===== src/rtl/spi_controller.sv =====
// -----------------------------------------------------------------------------
// spi_controller
//
// SPI write initiator for the register-configuration interface. Accepts a
// register write over a valid/ready handshake and serializes it as a 16-bit
// mode-0 frame {1'b1 (write), addr[6:0], data[7:0]} on SCLK/nCS/COPI, MSB first.
// SCLK and nCS timing is stretched over several clk cycles because the
// peripheral samples these pins through 2-flop synchronizers.
//
// Parameters:
//   HALF_PERIOD  clk cycles per SCLK half-period (>= 2)
//   CS_HOLD      clk cycles nCS stays low after the last SCLK fall (>= 4)
//   CS_IDLE      clk cycles nCS stays high between frames (>= 1)
//
// Ports:
//   clk, rst            system clock, synchronous active-high reset
//   req_valid/ready     request handshake; ready only while IDLE
//   req_addr, req_data  7-bit register address, 8-bit write data
//   SCLK, nCS, COPI     SPI pins, all registered
//   busy                high whenever the controller is not IDLE
//   done                one-cycle pulse when nCS rises at the end of a frame
//   err                 one-cycle pulse on a rejected request
//
// Optional feature (macro SPI_CTRL_ADDR_CHECK_EN): requests with
// req_addr > 7'h04 are accepted but not transmitted, and err pulses instead.
// Without the macro every address is sent and err is tied to 0.
// -----------------------------------------------------------------------------
`timescale 1ns/1ps

module spi_controller #(
  parameter int HALF_PERIOD = 4,
  parameter int CS_HOLD     = 8,
  parameter int CS_IDLE     = 4
) (
  input  logic       clk,
  input  logic       rst,
  input  logic       req_valid,
  output logic       req_ready,
  input  logic [6:0] req_addr,
  input  logic [7:0] req_data,
  output logic       SCLK,
  output logic       nCS,
  output logic       COPI,
  output logic       busy,
  output logic       done,
  output logic       err
);

  // One counter serves as SCLK divider in SHIFT and as the HOLD/GAP timer.
  localparam int MAX_A = (HALF_PERIOD > CS_HOLD) ? HALF_PERIOD : CS_HOLD;
  localparam int MAX_C = (MAX_A > CS_IDLE) ? MAX_A : CS_IDLE;
  localparam int CW    = $clog2(MAX_C);

  typedef enum logic [1:0] {IDLE, SHIFT, HOLD, GAP} state_t;

  state_t        state;
  logic [14:0]   shreg;     // remaining frame bits; bit 15 goes straight to COPI
  logic [CW-1:0] cnt;
  logic [4:0]    rise_cnt;  // SCLK rising edges seen in this frame, 0..16
  logic          accept;

  assign req_ready = (state == IDLE);
  assign busy      = (state != IDLE);
  assign accept    = req_valid & req_ready;

`ifdef SPI_CTRL_ADDR_CHECK_EN
  logic err_q;
  logic addr_bad;
  assign addr_bad = (req_addr > 7'h04);
  assign err      = err_q;
`else
  assign err = 1'b0;
`endif

  // NOTE: all state is updated with non-blocking assignments so every register
  // in this block sees the values from before the clock edge.
  always_ff @(posedge clk) begin
    if (rst) begin
      state    <= IDLE;
      shreg    <= '0;
      cnt      <= '0;
      rise_cnt <= '0;
      SCLK     <= 1'b0;
      nCS      <= 1'b1;
      COPI     <= 1'b0;
      done     <= 1'b0;
`ifdef SPI_CTRL_ADDR_CHECK_EN
      err_q    <= 1'b0;
`endif
    end else begin
      // NOTE: pulse outputs default low every cycle and are raised only on
      // the cycle that generates them.
      done <= 1'b0;
`ifdef SPI_CTRL_ADDR_CHECK_EN
      err_q <= 1'b0;
`endif
      case (state)
        IDLE: begin
`ifdef SPI_CTRL_ADDR_CHECK_EN
          // Out-of-range request: consume it, stay idle, flag it.
          if (accept && addr_bad) err_q <= 1'b1;
          else
`endif
          if (accept) begin
            state    <= SHIFT;
            shreg    <= {req_addr, req_data};
            COPI     <= 1'b1;            // frame bit 15: write flag
            nCS      <= 1'b0;
            SCLK     <= 1'b0;
            cnt      <= '0;
            rise_cnt <= '0;
          end
        end

        SHIFT: begin
          if (cnt == CW'(HALF_PERIOD - 1)) begin
            cnt  <= '0;
            SCLK <= ~SCLK;
            if (!SCLK) begin
              rise_cnt <= rise_cnt + 5'd1;
            end else if (rise_cnt == 5'd16) begin
              // 16th fall: COPI keeps bit 0, counter restarts as hold timer.
              state <= HOLD;
            end else begin
              COPI  <= shreg[14];
              shreg <= {shreg[13:0], 1'b0};
            end
          end else begin
            cnt <= cnt + 1'b1;
          end
        end

        HOLD: begin
          if (cnt == CW'(CS_HOLD - 1)) begin
            cnt   <= '0;
            state <= GAP;
            nCS   <= 1'b1;
            COPI  <= 1'b0;
            done  <= 1'b1;
          end else begin
            cnt <= cnt + 1'b1;
          end
        end

        GAP: begin
          if (cnt == CW'(CS_IDLE - 1)) begin
            cnt   <= '0;
            state <= IDLE;
          end else begin
            cnt <= cnt + 1'b1;
          end
        end

        default: state <= IDLE;
      endcase
    end
  end

endmodule


===== config.mk =====
export PLATFORM = asap7
export DESIGN_NAME = spi_controller
export DESIGN_NICKNAME = d
export VERILOG_FILES = /design/src/rtl/spi_controller.sv
export SDC_FILE = /design/constraint.sdc
export NUM_CORES = 1
export LEC_CHECK = 0
export BUFFER_PORTS_ARGS = -buffer_cell BUFx4_ASAP7_75t_R
export CAP_MARGIN = 40
export CORE_UTILIZATION = 56
export CORNER = TC
export DETAILED_ROUTE_END_ITERATION = 8
export MAX_ROUTING_LAYER = M5
export PLACE_DENSITY_LB_ADDON = 0.15
export SLEW_MARGIN = 20
export SYNTH_ARGS = -nofsm -noshare
export SYNTH_HDL_FRONTEND = slang
export SYNTH_SLANG_ARGS = --single-unit

===== constraint.sdc =====
# times in ps, capacitances in fF
create_clock -name clk -period 470 [get_ports clk]
set_clock_uncertainty 10 [all_clocks]
set_input_delay 117.5 -clock clk [delete_from_list [all_inputs] [get_ports clk]]
set_output_delay 117.5 -clock clk [all_outputs]
set_load 2 [all_outputs]

==> run summary, run 1 <==
PD cells = 5810 nW/um2
XOR/XNOR Fraction of Synth Area = 0.0139
Sw Share = 0.279
Root Driver = BUFx2
drt pass-1 iters = 2
Logic pwr share = 0.193
core area = 39.6 um2
Hold WC Path Type = reg2reg
maximum root-to-sink buffer count = 2
ANT cells = 0
Power Internal = 0.110 mW
CTS tree = built
Clk pwr share = 0.266
RD Place Congestion = 0.526
Fin. Hold Viols = 0
Psw = 0.0426 mW
fmax = 2660 MHz
Die Wd = 8.43 um
fraction of layout cells with a size suffix above 1 = 0.386
CP Class = reg2out
min Tclk post-route = 376 ps
CTS buffer count = 5
# hold bufs at CTS = 0
post-synth cell types = 27
Arrival @ worst endpoint = 248 ps
DP Area = 25.7 um2
grt total ovfl = 0
CP delay by family, top = flip-flops
Critical path origin = state[0]
GRT Total Usage = 0.0951
Mapped Nets = 189
CP bufs+invs = 2
First DRT Iteration DRCs = 31
Total Power = 0.153 mW
top-area cell type share of the netlist area = 0.365
worst rel slew slack = 0.516
Synth Instances = 171
Clk Latency, worst-skew pair = 49 ps
worst IR drop on VDD = 1.66 mV
TNS Setup = 0 ps
synthesized flop and latch total = 29
slowest stage delay, CP = 96 ps
FFs w/ async S/R, synth = 0
Post-CTS Setup Inserts = 0
status = completed
Buffers on Ports = 23
Reg2Reg Setup Slack = 120 ps
clock slew at the register clock pins of the worst setup and hold paths = 27 ps
max-slew violation count = 0
Die Ht = 8.43 um
Seq/Total Area, Yosys = 0.365
Yosys top cell by area = DFFHQNx1
vias in the first global route = 1558
DP HPWL = 278 um
Reg-to-Reg End = shreg[5]
Reg power frac = 0.541
nets = 207
RSZ-0062 raised after global routing = no
Post-Syn Area = 23.1 um2
Yosys warnings = 1
vias per cell = 6.64
simple logic cell fraction of the synthesized area = 0.197
worst slew pin tran = 155 ps
P_leak = 21.2 nW
CP Data Required Time = 343 ps
clock sink count = 29
worst-path cell chain = AND2x2, INVx1, BUFx4
# Max-Cap Violations = 0
synth top area cells = DFFHQNx1, AOI211x1, OA211x2
Cell Rows = 23
largest family of logic cells by synthesized area = compound AO/OA/AOI/OAI gates
pin count of the biggest net entering global routing = 29
WP depth = 3
adder-cell area share of the yosys netlist = 0
Layout area overhead = 13.6%
H-Tree Depth = 2
Critical Path Sink Type = output pin
vias post-DR = 1561
crit-path max FO = 15
post-route ant nets = 0
Wirelength per Cell = 1.61 um
final setup fails = 0
reg2reg path depth = 6
io pins = 25
DRC = 0
hold_ws = 47.0 ps
aggregate routed wire length = 379 um
cell area after layout = 26.3 um2
Die ar. = 71.0 um2
Critical Path Start Type = flip-flop
first-pass GRT wire length = 658 um
CP Capture Point = busy
Starting Density = 0.585
post-cts sizing count = 0
compound-gate portion of the synthesized area = 0.347
Primary FF master, synth = DFFHQNx1
Period Utilization, post-route = 0.800
slowest library cell on the worst path = DFFHQNx1
worst r2r src = state[0]
Synth Area per Inst = 0.135 um2
[flip-flops by register name (all words and copies together) (netlist names)]
name	count
COPI	1
SCLK	1
cnt	3
done	1
nCS	1
rise_cnt	5
shreg	15
state	2
[layout make-up]
cell class	instances	area [um2]
Clock buffer	7	0.554
Fill cell	217	13.3
Inverter	13	0.569
Multi-Input combinational cell	115	12.9
Sequential cell	29	8.46
Tap cell	46	1.34
Tie cell	1	0.0437
Timing Repair Buffer	24	2.43
[cells by family after synthesis]
kind of cell,count (synthesis)
xor gates and xnor gates,2
and+or+nand+nor,50
buffers and inverters,26
other,1
AOI/OAI and AO/OA,63
DFF,29
[how the worst min path moves through the flow]
stage	slack, ps	cells after the start	start	endpoint
floorplan	45	1	shreg[10]	shreg[10]
global placement	47	1	shreg[4]	shreg[4]
detailed placement	47	1	shreg[8]	shreg[8]
CTS	47	1	shreg[8]	shreg[8]
global route	49	1	shreg[7]	shreg[7]
finish	47	1	shreg[7]	shreg[7]
[cells in the final DEF, fill, tap and decap left out]
cell type and count:
BUFx3 1, DFFHQNx1 29, OR2x2 2, OA21x2 4, BUFx4 23, AND2x2 9
AND4x2 3, AO32x1 1, TIELOx1 1, NOR2x1 5, AND4x1 2, OAI21x1 4
BUFx2 6, AOI21x1 8, OR4x2 1, OR3x1 7, XNOR2x2 2, AO21x1 9
AO221x1 1, OA211x2 20, AO31x2 1, INVx1 13, AND3x1 2, BUFx4f 1
NAND2x1 18, AOI211x1 14, OR5x1 1, OAI22x1 1
[power by group through the flow]
stage	Combinational [mW]	Sequential, mW	Clock, mW
2_1_floorplan	0.0251	0.0844	0
3_3_place_gp	0.0291	0.0856	0
3_5_place_dp	0.0294	0.0857	0
4_1_cts	0.0296	0.0826	0.0409
5_1_grt	0.0309	0.0830	0.0429
6_report	0.0294	0.0826	0.0406
[synth_stat cells, drive strengths merged, types with 2 or more instances]
library cell,count
AND2,9
AND3,2
AND4,5
AO21,9
AOI21,8
AOI211,14
BUF,13
DFFHQN,29
INV,13
NAND2,18
NOR2,5
OA21,4
OA211,20
OAI21,4
OR2,2
OR3,7
XNOR2,2
[stage by stage]
stage	worst slack (ps)	utilization	std cells
finish	94.0	0.664	235
global route	84.1	0.664	235
CTS	94.6	0.664	235
detailed placement	130	0.650	228
global placement	132	0.650	228
floorplan	147	-	171
[layer usage]
layer  wire length [um]  vias to the layer above  share of wire  global-route usage
M1                    -                      646              -                   -
M2                  160                      837           0.42               0.166
M3                  186                       61           0.49               0.141
M4                   20                       17          0.053              0.0282
M5                   12                        0          0.032              0.0202
M6                    0                        0              0                   -
M7                    0                        -              0                   -
Power figures use the tool's default switching activity.
==> inputs of run 2 (changes only) <==
--- a/config.mk
+++ b/config.mk
@@ -7,7 +7,7 @@
 export LEC_CHECK = 0
 export BUFFER_PORTS_ARGS = -buffer_cell BUFx4_ASAP7_75t_R
 export CAP_MARGIN = 40
-export CORE_UTILIZATION = 56
+export CORE_UTILIZATION = 52
 export CORNER = TC
 export DETAILED_ROUTE_END_ITERATION = 8
 export MAX_ROUTING_LAYER = M5
==> constraint.sdc (replaced) <==
# times in ps, capacitances in fF
create_clock -name clk -period 320 [get_ports clk]
set_clock_uncertainty 10 [all_clocks]
set_input_delay 80 -clock clk [delete_from_list [all_inputs] [get_ports clk]]
set_output_delay 80 -clock clk [all_outputs]
set_load 2 [all_outputs]
==> run 2 against run 1 <==
  * Sequential cell count unchanged
  * Sequential power up 45%
  * Final area up 3.9%
  * Die area up 5.9%
  * Highest routed layer unchanged
  * Critical endpoint unchanged
  * Global-route usage down 0.78 points
  * Count of clock-buffer cells in the layout unchanged
  * Setup slack worse by 76 ps
  * Sequential share of layout area down 1.1 points
==> run summary, run 2 (same netlist as run 1, synthesis figures left out) <==
vias post-DR = 1608
PD cells = 8320 nW/um2
Buffers on Ports = 23
CTS buffer count = 5
min Tclk post-route = 302 ps
vias in the first global route = 1579
biggest regs = shreg (15), rise_cnt (5), cnt (3)
core area = 43.0 um2
Wirelength per Cell = 1.55 um
Die Wd = 8.67 um
io pins = 25
RD Place Congestion = 0.524
fraction of layout cells with a size suffix above 1 = 0.427
worst IR drop on VDD = 1.57 mV
commonest cells after routing, fill and taps aside = DFFHQNx1, BUFx4, OA211x2
most common cell after layout, fill and taps aside = DFFHQNx1
H-Tree Depth = 2
Starting Density = 0.538
Fin. Hold Viols = 0
Clk Latency, worst-skew pair = 50 ps
max reg flops = 15
aggregate routed wire length = 382 um
first-pass GRT wire length = 666 um
Reg2Reg Setup Slack = 37 ps
status = completed
# Max-Cap Violations = 0
Hold EP = cnt[0]
nets = 217
Critical Path Start Type = flip-flop
post-route ant nets = 0
CTS tree = built
crit-path max FO = 7
Reg-to-Reg End = shreg[1]
max-slew violation count = 0
reg2reg path depth = 5
clock sink count = 29
RSZ-0062 raised after global routing = no
Hold Startpoint = rst
Root Driver = BUFx2
maximum root-to-sink buffer count = 2
# hold bufs at CTS = 0
DRC = 0
worst r2r src = rise_cnt[1]
grt total ovfl = 0
GRT Total Usage = 0.0873
Die Ht = 8.67 um
P_leak = 23.0 nW
Arrival @ worst endpoint = 212 ps
final setup fails = 0
DP HPWL = 292 um
clock slew at the register clock pins of the worst setup and hold paths = 26 ps
Core Util, Final = 0.634
ANT cells = 0
Hold WC Path Type = in2reg
Cell Rows = 24
fmax = 3310 MHz
Period Utilization, post-route = 0.943
worst hold stages = 2
CP Class = reg2out
worst rel slew slack = 0.747
CP Data Required Time = 230 ps
vias per cell = 6.51
Die ar. = 75.2 um2
Critical Path Sink Type = output pin
Largest Register = shreg
TNS Setup = 0 ps
worst slew pin tran = 80.9 ps
First DRT Iteration DRCs = 40
Layout area overhead = 18.0%
drt pass-1 iters = 3
pin count of the biggest net entering global routing = 29
[run 2: through the flow]
stage                     setup slack, ps  hold WS (ps)  power, mW  cell area [um2]  instances
after CTS                            2.82          43.4      0.228             27.0        244
final                                18.1          43.3      0.227             27.3        247
after global placement               19.7          47.0      0.171             26.5        237
after floorplan                      34.8          45.4      0.161             23.1        171
after detailed placement             17.3          47.5      0.171             26.5        237
after global routing                 8.97          41.4      0.234             27.3        247
[run 2: how the worst max path moves through the flow]
| stage | from | end | slack (ps) | cells after the start |
|---|---|---|---|---|
| floorplan | req_valid | shreg[2] | 35 | 7 |
| global placement | req_valid | shreg[2] | 20 | 6 |
| detailed placement | req_valid | shreg[12] | 17 | 6 |
| CTS | state[1] | busy | 3 | 3 |
| global route | state[0] | busy | 9 | 4 |
| finish | state[0] | busy | 18 | 4 |
[run 2: final cells by class]
type | instances | area, um2
Clock buffer | 7 | 0.554
Inverter | 13 | 0.583
Multi-Input combinational cell | 115 | 12.9
Timing Repair Buffer | 34 | 3.37
Fill cell | 240 | 15.7
Sequential cell | 29 | 8.47
Tie cell | 1 | 0.0437
Tap cell | 48 | 1.40
[run 2: worst max-delay path, stage by stage, from the launching register on]
cell      delay, ps
DFFHQNx1         61
BUFx3            28
AND2x2           30
INVx2            14
BUFx4            29
[run 2: repair_timing]
action | 4_1_cts | 5_1_grt
gates resized for setup | 1 | 1
setup buffers | 0 | 3
setup endpoints to repair | 1 | 1
pin swaps | 0 | 0
[run 2: report_power, final]
group	internal, mW	leakage [nW]	total (mW)	switching [mW]
logic	0.0238	16.0	0.0472	0.0234
registers	0.115	6.53	0.120	0.00459
clock network	0.0246	0.546	0.0600	0.0354
[run 2: routing by layer]
| metal | part of all wire | vias up | wire (um) | GRT usage |
|---|---|---|---|---|
| M1 | - | 666 | - | - |
| M2 | 0.42 | 856 | 159 | 0.146 |
| M3 | 0.49 | 69 | 188 | 0.130 |
| M4 | 0.055 | 17 | 21 | 0.0265 |
| M5 | 0.031 | 0 | 12 | 0.0243 |
| M6 | 0 | 0 | 0 | - |
| M7 | 0 | - | 0 | - |
==> inputs of run 3 (changes only) <==
--- a/config.mk
+++ b/config.mk
@@ -7,10 +7,9 @@
 export LEC_CHECK = 0
 export BUFFER_PORTS_ARGS = -buffer_cell BUFx4_ASAP7_75t_R
 export CAP_MARGIN = 40
-export CORE_UTILIZATION = 52
+export CORE_UTILIZATION = 35
 export CORNER = TC
 export DETAILED_ROUTE_END_ITERATION = 8
-export MAX_ROUTING_LAYER = M5
 export PLACE_DENSITY_LB_ADDON = 0.15
 export SLEW_MARGIN = 20
 export SYNTH_ARGS = -nofsm -noshare
==> run 3 against run 2 <==
  * Register-to-register slack got worse by 20 ps
  * Routed wire length is 9.2% higher
  * Final area rose by 0.91%
  * Die area is 37% higher
  * Combinational power fell by 2%
==> run summary, run 3 (same netlist as run 1, synthesis figures left out) <==
clock slew at the register clock pins of the worst setup and hold paths = 29 ps
biggest regs = shreg (15), rise_cnt (5), cnt (3)
Reg area = 8.46 um2
Psw = 0.0649 mW
Die Wd = 10.1 um
core area = 63.4 um2
Hold WC Path Type = in2reg
GRT M2 Usage = 0.117
Root Driver = BUFx2
grt total ovfl = 0
final setup fails = 0
Sw Share = 0.261
io pins = 25
footprint of the multi-input gates = 12.9 um2
RSZ-0062 raised after global routing = no
Arrival @ worst endpoint = 329 ps
worst slew pin tran = 147 ps
Die ar. = 103 um2
P_leak = 22.7 nW
commonest cells after routing, fill and taps aside = DFFHQNx1, BUFx4, OA211x2
vias in the first global route = 1581
Clk pwr share = 0.328
fraction of layout cells with a size suffix above 1 = 0.416
maximum root-to-sink buffer count = 2
PD cells = 9010 nW/um2
CTS tree = built
CP Data Required Time = 346 ps
Fin. Hold Viols = 0
TNS Setup = 0 ps
max-slew violation count = 0
Buffers on Ports = 23
GRT Total Usage = 0.0546
First DRT Iteration DRCs = 31
# Max-Cap Violations = 0
aggregate routed wire length = 417 um
CP Class = reg2reg
Die Ht = 10.1 um
M4 Usage GRT = 0.0243
DP Area = 26.5 um2
gr busiest metal = M2
nets = 214
Clk Latency, worst-skew pair = 50 ps
crit-path max FO = 28
min Tclk post-route = 303 ps
Largest Register = shreg
cell area after layout = 27.6 um2
worst rel slew slack = 0.542
first-pass GRT wire length = 699 um
Power Internal = 0.183 mW
CTS buffer count = 5
ANT cells = 0
fmax = 3300 MHz
Critical Path Start Type = flip-flop
Logic pwr share = 0.187
Layout area overhead = 19.1%
drt pass-1 iters = 2
most common cell after layout, fill and taps aside = DFFHQNx1
# hold bufs at CTS = 0
pin count of the biggest net entering global routing = 29
RD Place Congestion = 0.490
post-route ant nets = 0
vias post-DR = 1589
H-Tree Depth = 2
filler cell count in the final layout = 328
Reg power frac = 0.485
max reg flops = 15
Period Utilization, post-route = 0.948
Critical Path Sink Type = flip-flop
Wirelength per Cell = 1.64 um
DRC = 0
DP HPWL = 305 um
GR Util M3 = 0.102
clock sink count = 29
worst IR drop on VDD = 1.92 mV
status = completed
Cell Rows = 29
vias per cell = 6.23
Starting Density = 0.365
==> run 3: area by class of cell <==
class,instances,area share
flip-flops and latches,29,0.307
well taps,58,0.0614
tie cells,1,0.00159
repair buffers,31,0.111
multi-input cells,115,0.468
clock buffers,8,0.0307
inverters,13,0.0212
==> run 3: repair_timing <==
action | 4_1_cts | 5_1_grt
endpoints found under the hold margin | 0 | 0
pin swaps | 0 | 0
resized for setup | 0 | 1
gates cloned | 0 | 0
setup endpoints to repair | 1 | 1
setup buffers | 1 | 1
==> run 3: worst paths after layout <==
check | startpoint | endpoint | slack [ps] | cells after the start
worst max register to register | state[0] | shreg[2] | 17 | 8
worst min-delay path | rst | rise_cnt[2] | 45 | 2
worst max-delay path | state[0] | shreg[2] | 17 | 8
worst min register to register | shreg[9] | shreg[9] | 47 | 1
==> run 3: per-layer routing <==
| metal | wire length [um] | vias to the layer above | share of wire |
|---|---|---|---|
| M3 | 199 | 50 | 0.48 |
| M7 | 0 | - | 0 |
| M4 | 27 | 18 | 0.065 |
| M6 | 0 | 0 | 0 |
| M5 | 19 | 0 | 0.046 |
| M2 | 170 | 860 | 0.41 |
| M1 | - | 661 | - |
==> run 3: worst max-delay path, cell delays in order (launching register included) <==
cell and delay [ps]:
DFFHQNx1 59, BUFx3 21, BUFx3 17, INVx1 20
NAND2x1 32, BUFx3 54, NAND2x1 15, OA211x2 40
AOI211x1 15
==> run 3: power groups by stage <==
stage,Sequential (mW),Clock (mW),Combinational [mW]
after floorplan,0.124,0,0.0368
after global placement,0.125,0,0.0451
after detailed placement,0.125,0,0.0455
after CTS,0.120,0.0829,0.0463
after global routing,0.121,0.0869,0.0489
final,0.120,0.0815,0.0463
==> run 3: per-stage QoR <==
stage               worst slack [ps]  power (mW)  utilization  std cells  hold WS [ps]
global route                    3.83       0.256        0.434        255          41.1
CTS                             6.51       0.250        0.433        254          43.7
finish                          16.6       0.248        0.434        255          45.4
floorplan                       34.8       0.161            -        171          45.4
detailed placement              19.1       0.170        0.418        245          47.0
global placement                19.6       0.170        0.418        245          47.1
